[config.mk]
export PLATFORM = ihp-sg13g2
export DESIGN_NAME = sysid_uptime
export DESIGN_NICKNAME = d
export VERILOG_FILES = /design/src/rtl/sysid_uptime.sv
export SDC_FILE = /design/constraint.sdc
export NUM_CORES = 1
export LEC_CHECK = 0
export ABC_AREA = 1
export BUFFER_PORTS_ARGS = -buffer_cell sg13g2_buf_2
export CELL_PAD_IN_SITES_DETAIL_PLACEMENT = 1
export CELL_PAD_IN_SITES_GLOBAL_PLACEMENT = 1
export CORE_MARGIN = 20
export CORE_UTILIZATION = 51
export DETAILED_ROUTE_END_ITERATION = 7
export GPL_TIMING_DRIVEN = 0
export PLACE_DENSITY_LB_ADDON = 0.25
export SYNTH_ARGS = -nofsm -noshare
export SYNTH_HDL_FRONTEND = slang
export SYNTH_SLANG_ARGS = --single-unit
[constraint.sdc]
create_clock -name clock -period 3.2 [get_ports clock]
set_clock_uncertainty 0.05 [all_clocks]
set_input_delay 0.16 -clock clock [delete_from_list [all_inputs] [get_ports clock]]
set_output_delay 0.16 -clock clock [all_outputs]
set_load 0.02 [all_outputs]
[src/rtl/sysid_uptime.sv]
// sysid_uptime: Avalon-MM system ID, prescaled uptime counter, scratch and control/status registers.
// Define SYSID_HEARTBEAT_EN to add the heartbeat output and its divider.
module sysid_uptime #(
  parameter logic [31:0] ID_VALUE  = 32'h6379D3C7,
  parameter logic [31:0] TIMESTAMP = 32'd0,
  parameter int          CNT_W     = 48,
  parameter int          PRESCALE  = 1,
  parameter int          HB_DIV    = 25000000
) (
  input  logic        clock,
  input  logic        reset_n,
  input  logic [2:0]  address,
  input  logic        read,
  input  logic        write,
  input  logic [31:0] writedata,
  output logic [31:0] readdata,
`ifdef SYSID_HEARTBEAT_EN
  output logic        readdatavalid,
  output logic        heartbeat
`else
  output logic        readdatavalid
`endif
);
  if (CNT_W < 33 || CNT_W > 64) begin : g_bad_cnt_w
    $error("sysid_uptime: CNT_W must be in 33..64");
  end
  if (PRESCALE < 1 || PRESCALE > 65535) begin : g_bad_prescale
    $error("sysid_uptime: PRESCALE must be in 1..65535");
  end
  logic [CNT_W-1:0]  cnt;
  logic [CNT_W-33:0] hi;
  logic [15:0]       pre;
  logic [31:0]       scratch, rd_mux;
  logic              en, ovf;
  logic              wr_ctrl, tc, clr, wrap;
  assign wr_ctrl = write && address == 3'd5;
  assign tc      = en && pre == 16'(PRESCALE - 1);
  assign clr     = wr_ctrl && writedata[1];
  // A clear suppresses the increment, so it also suppresses a wrap.
  assign wrap    = tc && !clr && &cnt;
  always_comb begin
    rd_mux = '0;
    case (address)
      3'd0:    rd_mux = ID_VALUE;
      3'd1:    rd_mux = TIMESTAMP;
      3'd2:    rd_mux = cnt[31:0];
      3'd3:    rd_mux = 32'(hi);
      3'd4:    rd_mux = scratch;
      3'd5:    rd_mux = {29'd0, ovf, 1'b0, en};
      3'd6:    rd_mux = {8'd1, 8'(CNT_W), 16'(PRESCALE)};
      default: rd_mux = '0;
    endcase
  end
  always_ff @(posedge clock or negedge reset_n) begin
    if (!reset_n) begin
      readdata      <= '0;
      readdatavalid <= 1'b0;
      cnt           <= '0;
      pre           <= '0;
      hi            <= '0;
      scratch       <= '0;
      en            <= 1'b1;
      ovf           <= 1'b0;
    end else begin
      readdatavalid <= read;
      if (read) readdata <= rd_mux;
      if (read && address == 3'd2) hi <= cnt[CNT_W-1:32];
      if (clr) begin
        cnt <= '0;
        pre <= '0;
      end else if (en) begin
        pre <= tc ? 16'd0 : pre + 16'd1;
        if (tc) cnt <= cnt + CNT_W'(1);
      end
      if (write && address == 3'd4) scratch <= writedata;
      if (wr_ctrl) en <= writedata[0];
      if (wrap) ovf <= 1'b1;
      else if (wr_ctrl && writedata[2]) ovf <= 1'b0;
    end
  end
`ifdef SYSID_HEARTBEAT_EN
  logic [31:0] hb_cnt;
  always_ff @(posedge clock or negedge reset_n) begin
    if (!reset_n) begin
      hb_cnt    <= '0;
      heartbeat <= 1'b0;
    end else if (hb_cnt == 32'(HB_DIV - 1)) begin
      hb_cnt    <= '0;
      heartbeat <= ~heartbeat;
    end else begin
      hb_cnt <= hb_cnt + 32'd1;
    end
  end
`endif
endmodule
# == Word-level counts from Yosys, hierarchy flattened ==
# Cells that the tools add are included.
# op_classes
mux,9
n_reduce_logical,16
add_sub_neg,2
eq_ne,5
# ops
operator,n
case mux 32 bit (6 select lines),1
two-way mux 48 bit,3
"adder 48 x 1 -> 48 bit, second input constant",1
two-way mux 16 bit,3
AND reduction 48 bit,1
"adder 16 x 1 -> 16 bit, second input constant",1
logical NOT 16 bit,1
"equality test 3 bit, second input constant",3
logical AND 1 bit,8
"equality test 3 x 2 -> 1 bit, second input constant",2
nonzero test 2 bit,3
logical NOT 3 bit,1
two-way mux 1 bit,2
AND reduction 2 bit,1
logical NOT 1 bit,1
# word_totals
regBits,147
wordCells,40

# == Longest topological paths before layout ==
# Gate-level depths: netlist of the first run.
# logic_depth
ltp_word,7
mapped_depth,14
ltp_nobuf,13

# == Worst setup path before layout of the first run ==
# Ideal clock, no wire load.
# synth_path
path_kind,flip-flop to flip-flop
startpoint,reg cnt[1]
endpoint,reg cnt[46]
t_required_ns,3.030
stages_incl_launch_ff,10
t_arrival_ns,1.369
synth_period_minus_slack_ns,1.539
path_slack_ns,1.661
setup_ns,0.120
n_path_buf,0
cell_sequence,dfrbpq_1 nand2_2 nor3_2 nand4_1 nor3_2 nand4_1 nor3_2 nand3_1 nand2b_1 nor2b_2
# synth_via
elab_chain_len,4
# synth_lines
element,line,source
start: declaration,30,logic [CNT_W-1:0] cnt;
start signal: assignment,73,if (tc) cnt <= cnt + CNT_W'(1);
adder 48 x 1 -> 48 bit,73,
two-way mux 48 bit,73,
two-way mux 48 bit,71,end else if (en) begin
two-way mux 48 bit,68,if (clr) begin
# Every way passes these cells. The select of a mux whose other input is x is not followed.
# A chain may end at the register's enable or synchronous reset.

# == Worst setup path in the final report of the first run ==
# layout_path
startpoint,reg pre[1]
endpoint,reg cnt[36]
# layout_via
elab_chain_len,4
# layout_lines
element,line,source
start: declaration,32,logic [15:0] pre;
start signal: assignment,72,pre <= tc ? 16'd0 : pre + 16'd1;
logical NOT 16 bit,37,assign tc = en && pre == 16'(PRESCALE - 1);
logical AND 1 bit,37,
nonzero test 2 bit (no source line),n/a,
AND reduction 2 bit (no source line),n/a,
# Every way passes these cells.

==> flow_summary.yaml, run 1 <==
status:
  outcome: "finished, violations left"
  violations: "fanout limit"
clocking:
  cts_max_path_buffers: 3
  cts_buffers: 49
  cts_hold_buf: 33
  root_buffer: "buf_8"
  clock-sinks: 147
  clkTransAtPathRegs_ns: 0.03
  cts_resized: 0
  cts_setup_buffers: 0
  clkLatencyLatePin_ns: 0.37
  ctsHtreeMaxLevel: 5
  cts_tree: "done"
drt:
  drt-pass1-iter-count: 5
  drcViolationCount: 0
  wl_metal4_mm: 2.37
  initialDrtViolationCount: 611
  ant_nets: 0
  wl_metal2_mm: 18.5
  wire_per_inst_microns: 37.0
  vias: 6597
  wl_metal3_mm: 14.3
  vias_per_cell: 6.93
  drt_wl_total_mm: 35.2
worst_hold_path:
  hold_path_class: "in2reg"
synthesis:
  avgSynthCellArea_sq_um: 16.8
  synth_area_sq_um: 12300
  synth.distinct_cells: 26
  synth_ff_type: "dfrbpq_1"
  ys_seq_area_share_pct: 58.5
  postSynthCellCount: 735
  postSynthNetCount: 774
  ys_warn_count: 1
  synth_seq_cells: 147
layout:
  drive_gt1_share_pct: 14.6
  post-route-util_pct: 65.9
  final_cell_mix: "dfrbpq_1 (147), inv_1 (119), nor2_1 (83), buf_1 (78), buf_2 (71)"
  diodes: 0
  fill_cells: 1454
  mostFrequentLayoutCell: "dfrbpq_1"
  area_growth_pct: 25.4
  fin_nets: 980
timing:
  drv_fanout: 1
  fmax_ghz: 0.408
  timing.final.crit_share_pct: 76.6
  slew_headroom_pct: 77.4
  slew_violations: 0
  setup_violations: 0
  rsz0062_at_grt: "false"
  finalHoldViolations: 0
  setup_tns_ns: 0
  period_needed_ns: 2.45
  worst_slew_pin_slew_ns: 0.566
power_and_ir_drop:
  leakagePower_nw: 505
  ir_worst_vdd_mv: 3.55
  power.density_nw_per_um2: 365
global_routing:
  antenna_found_initial: 0
  grt_pass1_wl_mm: 53.3
  first_global_vias: 6709
  grt_usage_pct: 12.4
  gr-total-overflow: 0
  grt_max_degree: 17
die:
  start_util_pct: 52.5
  ioPinCount: 72
  die_x_microns: 195
  core_sq_um: 23400
  num_rows: 40
  tap-cell-count: 0
  die-area_sq_um: 38200
  die_h_microns: 195
critical_path:
  required_ns: 3.39
  path_class: "reg2reg"
  end_kind: "flop"
  crit_path_start_kind: "flop"
  critPathArrivalTime_ns: 2.64
  path_max_fanout: 8
run:
  maxCapViolCount: 0
placed_design:
  place_hpwl_mm: 22.5
  gp_congestion: 0.561
  portBuffers: 71
critical path, cell delays in order (launching register included):
cell and delay, ns:
dfrbpq_1 0.20, nor2_1 0.08, nand3_1 0.10, nor3_1 0.15
nand3_1 0.16, buf_8 0.12, buf_1 0.20, inv_2 0.18
nor2_1 0.17, inv_1 0.09, buf_1 0.22, nand2_2 0.13
nor2_2 0.15, nand2_1 0.11, o21ai_1 0.14, a21oi_1 0.06
worst paths after layout:
| check | cells after the start | slack [ns] | to | startpoint |
|---|---|---|---|---|
| min | 3 | 0.04 | en$_DFFE_PN1P_ | write |
| min reg2reg | 2 | 0.24 | scratch[28]$_DFFE_PN0P_ | scratch[28]$_DFFE_PN0P_ |
| max reg2reg | 15 | 0.75 | cnt[36]$_DFFE_PN0P_ | pre[1]$_DFFE_PN0P_ |
| max | 15 | 0.75 | cnt[36]$_DFFE_PN0P_ | pre[1]$_DFFE_PN0P_ |
| min in group asynchronous | 3 | 0.32 | cnt[21]$_DFFE_PN0P_ | reset_n |
| max in group asynchronous | 5 | 2.15 | scratch[26]$_DFFE_PN0P_ | reset_n |
stage by stage:
| stage | cell area (sq um) | std cells | hold WS [ns] | setup slack, ns | total power (W) |
|---|---|---|---|---|---|
| floorplan | 12300 | 735 | 0.142 | 1.66 | 0.00318 |
| CTS | 15400 | 952 | 0.0166 | 0.746 | 0.00557 |
| global route | 15400 | 952 | 0.0181 | 0.501 | 0.00579 |
| global placement | 13000 | 806 | 0.221 | 0.942 | 0.00334 |
| detailed placement | 13300 | 857 | 0.222 | 0.871 | 0.00338 |
| finish | 15400 | 952 | 0.0390 | 0.750 | 0.00564 |
cell usage after synthesis (3+ instances only):
cell type / number / area [sq um]
a21oi_1: 59 / 535
a221oi_1: 5 / 72.6
a22oi_1: 47 / 510
and2_1: 3 / 27.2
buf_1: 27 / 196
dfrbpq_1: 147 / 7200
inv_1: 106 / 577
inv_2: 4 / 29.0
mux2_1: 28 / 508
nand2_1: 62 / 450
nand2_2: 4 / 43.5
nand2b_1: 5 / 45.4
nand3_1: 21 / 191
nand4_1: 11 / 120
nor2_1: 83 / 602
nor2b_1: 15 / 136
nor3_1: 55 / 499
nor3_2: 6 / 98.0
o21ai_1: 36 / 327
where the power goes:
| group | total (W) | switching [W] | internal (W) |
|---|---|---|---|
| Clock | 0.00220 | 0.000702 | 0.00149 |
| Combinational | 0.000472 | 0.000282 | 0.000190 |
| Sequential | 0.00297 | 0.000144 | 0.00283 |
layout make-up:
type | instances | area [sq um] | area share, %
inverter | 110 | 606 | 3.92
clock inverter | 13 | 70.8 | 0.458
sequential | 147 | 7200 | 46.6
buffer | 28 | 220 | 1.42
clock buffer | 49 | 1500 | 9.74
multi-input combinational | 450 | 4290 | 27.8
timing repair buffer | 155 | 1550 | 10.1
layer usage:
layer	part of all wire [%]	GRT usage [%]	up-vias
Metal3	41	17.8	325
Metal1	-	-	3018
Metal2	52	32.5	3247
Metal4	6.7	0.904	7
Metal5	0.13	0	-
logic make-up (layout without fill, tap and decap cells):
logic type             after synthesis  after routing  share of synthesized area (%)
AOI/OAI and AO/OA                  148            148                           11.8
buffers and inverters              138            355                           6.71
DFF                                147            147                           58.5
muxes                               28             28                           4.13
and+or+nand+nor                    274            274                           18.8
flip-flops by register name, summed over array words and instances, names as in the netlist:
| register | flops |
|---|---|
| ovf | 1 |
| hi | 16 |
| cnt | 48 |
| scratch | 32 |
| en | 1 |
| readdatavalid | 1 |
| pre | 16 |
| readdata | 32 |
Note: power is estimated with default switching activity, not from simulation.
==> inputs of run 2 (changes only) <==
--- a/config.mk
+++ b/config.mk
@@ -10,7 +10,7 @@
 export CELL_PAD_IN_SITES_DETAIL_PLACEMENT = 1
 export CELL_PAD_IN_SITES_GLOBAL_PLACEMENT = 1
 export CORE_MARGIN = 20
-export CORE_UTILIZATION = 51
+export CORE_UTILIZATION = 42
 export DETAILED_ROUTE_END_ITERATION = 7
 export GPL_TIMING_DRIVEN = 0
 export PLACE_DENSITY_LB_ADDON = 0.25
==> constraint.sdc (replaced) <==
create_clock -name clock -period 2.2 [get_ports clock]
set_clock_uncertainty 0.05 [all_clocks]
set_input_delay 0.11 -clock clock [delete_from_list [all_inputs] [get_ports clock]]
set_output_delay 0.11 -clock clock [all_outputs]
set_load 0.02 [all_outputs]
==> run 2 against run 1 <==
Effect of this change: the flow still finishes with violations (fanout limit); combinational power rose by 35%; first-iteration DRC count fell by 53%; worst setup slack got worse by 0.58 ns; sequential cell count did not move; maximum frequency rose by 21%; global-route usage fell by 3.3 points; register-to-register slack got worse by 0.58 ns; core utilization fell by 11 points.
==> flow_summary.yaml, run 2 (same netlist as run 1, synthesis figures left out) <==
status:
  outcome: "finished, violations left"
  violations: "fanout limit"
drt:
  drcViolationCount: 0
  wl_metal3_mm: 13.0
  vias: 5966
  wl_metal2_mm: 16.1
  vias_per_cell: 6.23
  initialDrtViolationCount: 288
  wire_per_inst_microns: 31.2
  wl_metal4_microns: 728
  drt_wl_total_mm: 29.9
  ant_nets: 0
  drt-pass1-iter-count: 4
die:
  tap-cell-count: 0
  die_x_microns: 211
  core_sq_um: 28400
  die_h_microns: 211
  ioPinCount: 72
  die-area_sq_um: 44600
  start_util_pct: 43.3
  num_rows: 44
power_and_ir_drop:
  ir_worst_vdd_mv: 9.12
  power.density_nw_per_um2: 520
  leakagePower_nw: 823
layout:
  reg_top3: "cnt: 48 flops, readdata: 32 flops, scratch: 32 flops"
  mostFrequentLayoutCell: "dfrbpq_1"
  diodes: 0
  regMostFlops: "cnt"
  fin_cells: 957
  fin_nets: 985
  fill_cells: 1829
  final_cell_mix: "dfrbpq_1 (147), inv_1 (119), nor2_1 (81), buf_1 (80), buf_2 (73)"
  area_growth_pct: 26.0
  drive_gt1_share_pct: 15.2
  largest_reg_flops: 48
timing:
  finalHoldViolations: 0
  fmax_ghz: 0.492
  slew_violations: 0
  slew_headroom_pct: 81.2
  setup_tns_ns: 0
  setup_violations: 0
  drv_fanout: 1
  timing.final.crit_share_pct: 92.4
  period_needed_ns: 2.03
  worst_slew_pin_slew_ns: 0.470
  rsz0062_at_grt: "true"
global_routing:
  grt_pass1_wl_mm: 46.4
  antenna_found_initial: 0
  grt_max_degree: 17
  grt_usage_pct: 9.06
  first_global_vias: 6459
  gr-total-overflow: 0
clocking:
  cts_tree: "done"
  clock-sinks: 147
  clkTransAtPathRegs_ns: 0.02
  cts_buffers: 49
  cts_max_path_buffers: 3
  ctsHtreeMaxLevel: 5
  root_buffer: "buf_8"
  clkLatencyLatePin_ns: 0.37
worst_hold_path:
  hold_path_class: "in2reg"
critical_path:
  path_class: "reg2reg"
  required_ns: 2.40
  end_kind: "flop"
  crit_path_start_kind: "flop"
  path_max_fanout: 8
  critPathArrivalTime_ns: 2.23
placed_design:
  gp_congestion: 0.512
  place_hpwl_mm: 22.6
  dp.cells: 861
  portBuffers: 71
run:
  maxCapViolCount: 0
==> run 2: worst max-delay path, stage by stage, from the launching register on <==
cell	delay, ns
dfrbpq_1	0.20
nor2_1	0.07
nand3_1	0.08
nor3_1	0.11
nand3_1	0.16
buf_8	0.12
buf_2	0.15
inv_4	0.10
nor2_2	0.11
inv_1	0.07
buf_2	0.15
nand2_2	0.10
nor2_2	0.14
nand3_1	0.13
o21ai_1	0.12
nor2b_1	0.05
==> run 2: final cells by class <==
class,count,area (sq um),area share [%]
Sequential cell,147,7200,46.4
Multi-Input combinational cell,450,4300,27.7
Timing Repair Buffer,160,1600,10.3
Clock buffer,49,1500,9.70
Inverter,110,610,3.93
Buffer,28,220,1.42
Clock inverter,13,70.8,0.456
==> run 2: repair_timing <==
item / in CTS / in global routing
gates resized for setup: 3 / 3
gates cloned: 0 / 0
hold endpoints to repair: 37 / 0
pin swaps: 0 / 1
endpoints found under the setup margin: 9 / 14
hold buffers: 33 / 0
setup buffers: 0 / 1
==> run 2: path summary, 6_finish.rpt <==
| check | from | end | slack (ns) | cells after the start |
|---|---|---|---|---|
| worst min-delay path | write | en$_DFFE_PN1P_ | 0.006 | 3 |
| min in group asynchronous | reset_n | cnt[20]$_DFFE_PN0P_ | 0.23 | 3 |
| worst max register to register | pre[9]$_DFFE_PN0P_ | cnt[34]$_DFFE_PN0P_ | 0.17 | 15 |
| worst max-delay path | pre[9]$_DFFE_PN0P_ | cnt[34]$_DFFE_PN0P_ | 0.17 | 15 |
| worst min register to register | scratch[18]$_DFFE_PN0P_ | scratch[18]$_DFFE_PN0P_ | 0.25 | 2 |
| max in group asynchronous | reset_n | cnt[38]$_DFFE_PN0P_ | 1.25 | 6 |
==> run 2: per-layer routing <==
metal | share of wire [%] | global-route usage (%)
Metal5 | 0 | 0
Metal4 | 2.4 | 0.278
Metal3 | 44 | 13.9
Metal2 | 54 | 23.1
==> run 2: power by group <==
group	internal (W)	total [W]	switching, W
Sequential	0.00412	0.00430	0.000185
Combinational	0.000278	0.000636	0.000358
Clock	0.00217	0.00313	0.000954
Total	0.00657	0.00806	0.00150
==> run 2: stage by stage <==
step                      area, sq um  power, W  utilization (%)  worst slack (ns)  hold slack, ns
after detailed placement        13400   0.00491             47.0           -0.0805           0.178
after global placement          13000   0.00487             45.6           -0.0277           0.172
after global routing            15500   0.00831             54.6           -0.0358          0.0157
after CTS                       15500   0.00807             54.5            0.0138        0.000230
final                           15500   0.00806             54.6             0.167         0.00594
after floorplan                 12300   0.00462                -             0.661          0.0922
==> inputs of run 3 (changes only) <==
--- a/config.mk
+++ b/config.mk
@@ -8,12 +8,14 @@
 export ABC_AREA = 1
 export BUFFER_PORTS_ARGS = -buffer_cell sg13g2_buf_2
 export CELL_PAD_IN_SITES_DETAIL_PLACEMENT = 1
-export CELL_PAD_IN_SITES_GLOBAL_PLACEMENT = 1
+export CELL_PAD_IN_SITES_GLOBAL_PLACEMENT = 2
 export CORE_MARGIN = 20
-export CORE_UTILIZATION = 42
+export CORE_UTILIZATION = 36
 export DETAILED_ROUTE_END_ITERATION = 7
 export GPL_TIMING_DRIVEN = 0
+export HOLD_SLACK_MARGIN = 0.15
 export PLACE_DENSITY_LB_ADDON = 0.25
+export SETUP_SLACK_MARGIN = 0.5
 export SYNTH_ARGS = -nofsm -noshare
 export SYNTH_HDL_FRONTEND = slang
 export SYNTH_SLANG_ARGS = --single-unit
==> run 3 against run 2 <==
Effect of this change: the run still ends with fanout limit unresolved; global-route usage decreased by 0.63 points; via count up 6.4%; core utilization shrank 4.3 points; clock power is essentially flat; count of clock-buffer cells in the layout did not move; die area increased by 13%; first-iteration DRC count fell by 8.3%; sequential share of layout area fell by 3.4 points; non-clock buffer count grew 96; highest routed layer unchanged; sequential cell count is the same; critical path type unchanged.
==> flow_summary.yaml, run 3 (same netlist as run 1, synthesis figures left out) <==
status:
  outcome: "finished, violations left"
  violations: "fanout limit"
drt:
  vias: 6348
  ant_nets: 0
  wire_per_inst_microns: 31.1
  drcViolationCount: 0
  drt_wl_total_mm: 32.8
  vias_per_cell: 6.03
  initialDrtViolationCount: 264
  drt-pass1-iter-count: 4
layout:
  final_cell_mix: "buf_1 (148), dfrbpq_1 (132), inv_1 (114), buf_2 (75), nor2_1 (73)"
  fill_cells: 2242
  mostFrequentLayoutCell: "buf_1"
  finalInstanceArea_sq_um: 16800
  largest_reg_flops: 48
  diodes: 0
  seq_area_sq_um: 7230
  reg_top3: "cnt: 48 flops, readdata: 32 flops, scratch: 32 flops"
  fin_nets: 1081
  regMostFlops: "cnt"
  area_growth_pct: 36.5
  drive_gt1_share_pct: 19.9
  multi_input_area_sq_um: 4460
clocking:
  cts_max_path_buffers: 3
  cts_tree: "done"
  ctsHtreeMaxLevel: 5
  cts_buffers: 49
  clkTransAtPathRegs_ns: 0.03
  root_buffer: "buf_8"
  clock-sinks: 147
  clkLatencyLatePin_ns: 0.38
critical_path:
  required_ns: 2.38
  slowest_delay_ns: 0.20
  end_kind: "flop"
  critPathBufInv: 14
  crit_path_frequent_cell: "buf_1"
  crit_path_start_kind: "flop"
  path_max_fanout: 4
  cpMaxStageDelayCell: "dfrbpq_2"
  crit_family: "buffers and inverters"
  path_cells: "inv_2, nor3_2, buf_1, buf_1, buf_1, buf_1, buf_1, buf_1, buf_1, buf_1, buf_1, buf_1, buf_1, buf_1, buf_1, nand3_1, nor3_2, nor2_2, a221oi_1"
  path_class: "reg2reg"
  critPathArrivalTime_ns: 2.07
global_routing:
  gr-total-overflow: 0
  grt_max_degree: 17
  first_global_vias: 6695
  grt_usage_pct: 8.43
  grt_pass1_wl_mm: 49.0
  antenna_found_initial: 0
power_and_ir_drop:
  p_comb_share_pct: 9.1
  sequentialPowerShare_pct: 52.6
  ir_worst_vdd_mv: 7.44
  power.density_nw_per_um2: 487
  p_sw_share_pct: 18.9
  clkPwrFrac_pct: 38.4
  leakagePower_nw: 1060
  p_sw_w: 0.00155
  internal_power_w: 0.00665
placed_design:
  place_worst_setup_slack_ns: -0.132
  placed_cell_area_sq_um: 13300
  portBuffers: 71
  gp_congestion: 0.499
  place_hpwl_mm: 23.6
die:
  start_util_pct: 36.8
  die_x_microns: 225
  core_sq_um: 33400
  ioPinCount: 72
  die-area_sq_um: 50600
  tap-cell-count: 0
  die_h_microns: 225
  num_rows: 48
timing:
  setup_tns_ns: 0
  timing.final.crit_share_pct: 85.6
  drv_fanout: 1
  slew_violations: 0
  hold_slack_ns: 0.173
  setup_slack_ns: 0.318
  worst_slew_pin_slew_ns: 0.439
  period_needed_ns: 1.88
  fmax_ghz: 0.531
  slew_headroom_pct: 82.5
  rsz0062_at_grt: "true"
  finalHoldViolations: 0
  setup_violations: 0
run:
  maxCapViolCount: 0
worst_hold_path:
  hold_path_class: "in2reg"
-- run 3: cell types whose count changed in the layout (fill, tap and decap cells not counted), sizes merged --
| cell | change |
|---|---|
| buf | +80 |
| dlygate4sd3 | +16 |
-- run 3: final cells by class --
| cell class | instances | share of cell area (%) |
|---|---|---|
| flip-flops and latches | 147 | 43.0 |
| clock buffers | 49 | 8.95 |
| inverters | 110 | 3.99 |
| clock inverters | 13 | 0.421 |
| repair buffers | 256 | 15.8 |
| multi-input cells | 450 | 26.5 |
| plain buffers | 28 | 1.31 |
-- run 3: power groups by stage --
stage	Combinational, W	Sequential, W	Clock, W
after floorplan	0.000327	0.00429	0
after global placement	0.000546	0.00433	0
after detailed placement	0.000587	0.00432	0
after CTS	0.000699	0.00429	0.00315
after global routing	0.000828	0.00434	0.00329
final	0.000744	0.00431	0.00314
-- run 3: metal layers --
layer / vias to the layer above / global-route usage (%) / routed length [microns]
Metal4: 0 / 0 / 757
Metal3: 99 / 13.4 / 14700
Metal5: - / 0 / 0
Metal1: 3218 / - / -
Metal2: 3031 / 21.1 / 17400
-- run 3: stage by stage --
step           cells  power [W]  utilization (%)
6_report        1053    0.00819             50.3
5_1_grt         1053    0.00846             50.3
4_1_cts         1017    0.00814             48.5
3_5_place_dp     860    0.00491             39.9
3_3_place_gp     806    0.00488             38.7
2_1_floorplan    735    0.00462                -
-- run 3: worst min-delay path, cell delays in order --
cell	delay [ns]
buf_2	0.07
nor2_1	0.07
inv_1	0.04
nor2_1	0.06
buf_1	0.10
nor2_1	0.07
a21oi_1	0.03
-- run 3: repair_timing --
| action | 4_1_cts | 5_1_grt |
|---|---|---|
| endpoints found under the setup margin | 38 | 39 |
| endpoints found under the hold margin | 58 | 0 |
| pin swaps | 13 | 31 |
| gates resized for setup | 32 | 57 |
| hold buffers | 49 | 0 |
| setup buffers | 46 | 36 |
-- run 3: path summary, 6_finish.rpt --
| kind | from | endpoint | slack, ns | depth (start not counted) |
|---|---|---|---|---|
| worst min-delay path | address[2] | hi[0]$_DFFE_PN0P_ | 0.17 | 7 |
| worst max-delay path | cnt[8]$_DFFE_PN0P_ | cnt[13]$_DFFE_PN0P_ | 0.32 | 19 |
| worst min register to register | scratch[17]$_DFFE_PN0P_ | scratch[17]$_DFFE_PN0P_ | 0.24 | 2 |
| min in group asynchronous | reset_n | hi[1]$_DFFE_PN0P_ | 0.20 | 3 |
| max in group asynchronous | reset_n | cnt[25]$_DFFE_PN0P_ | 1.23 | 5 |
| worst max register to register | cnt[8]$_DFFE_PN0P_ | cnt[13]$_DFFE_PN0P_ | 0.32 | 19 |
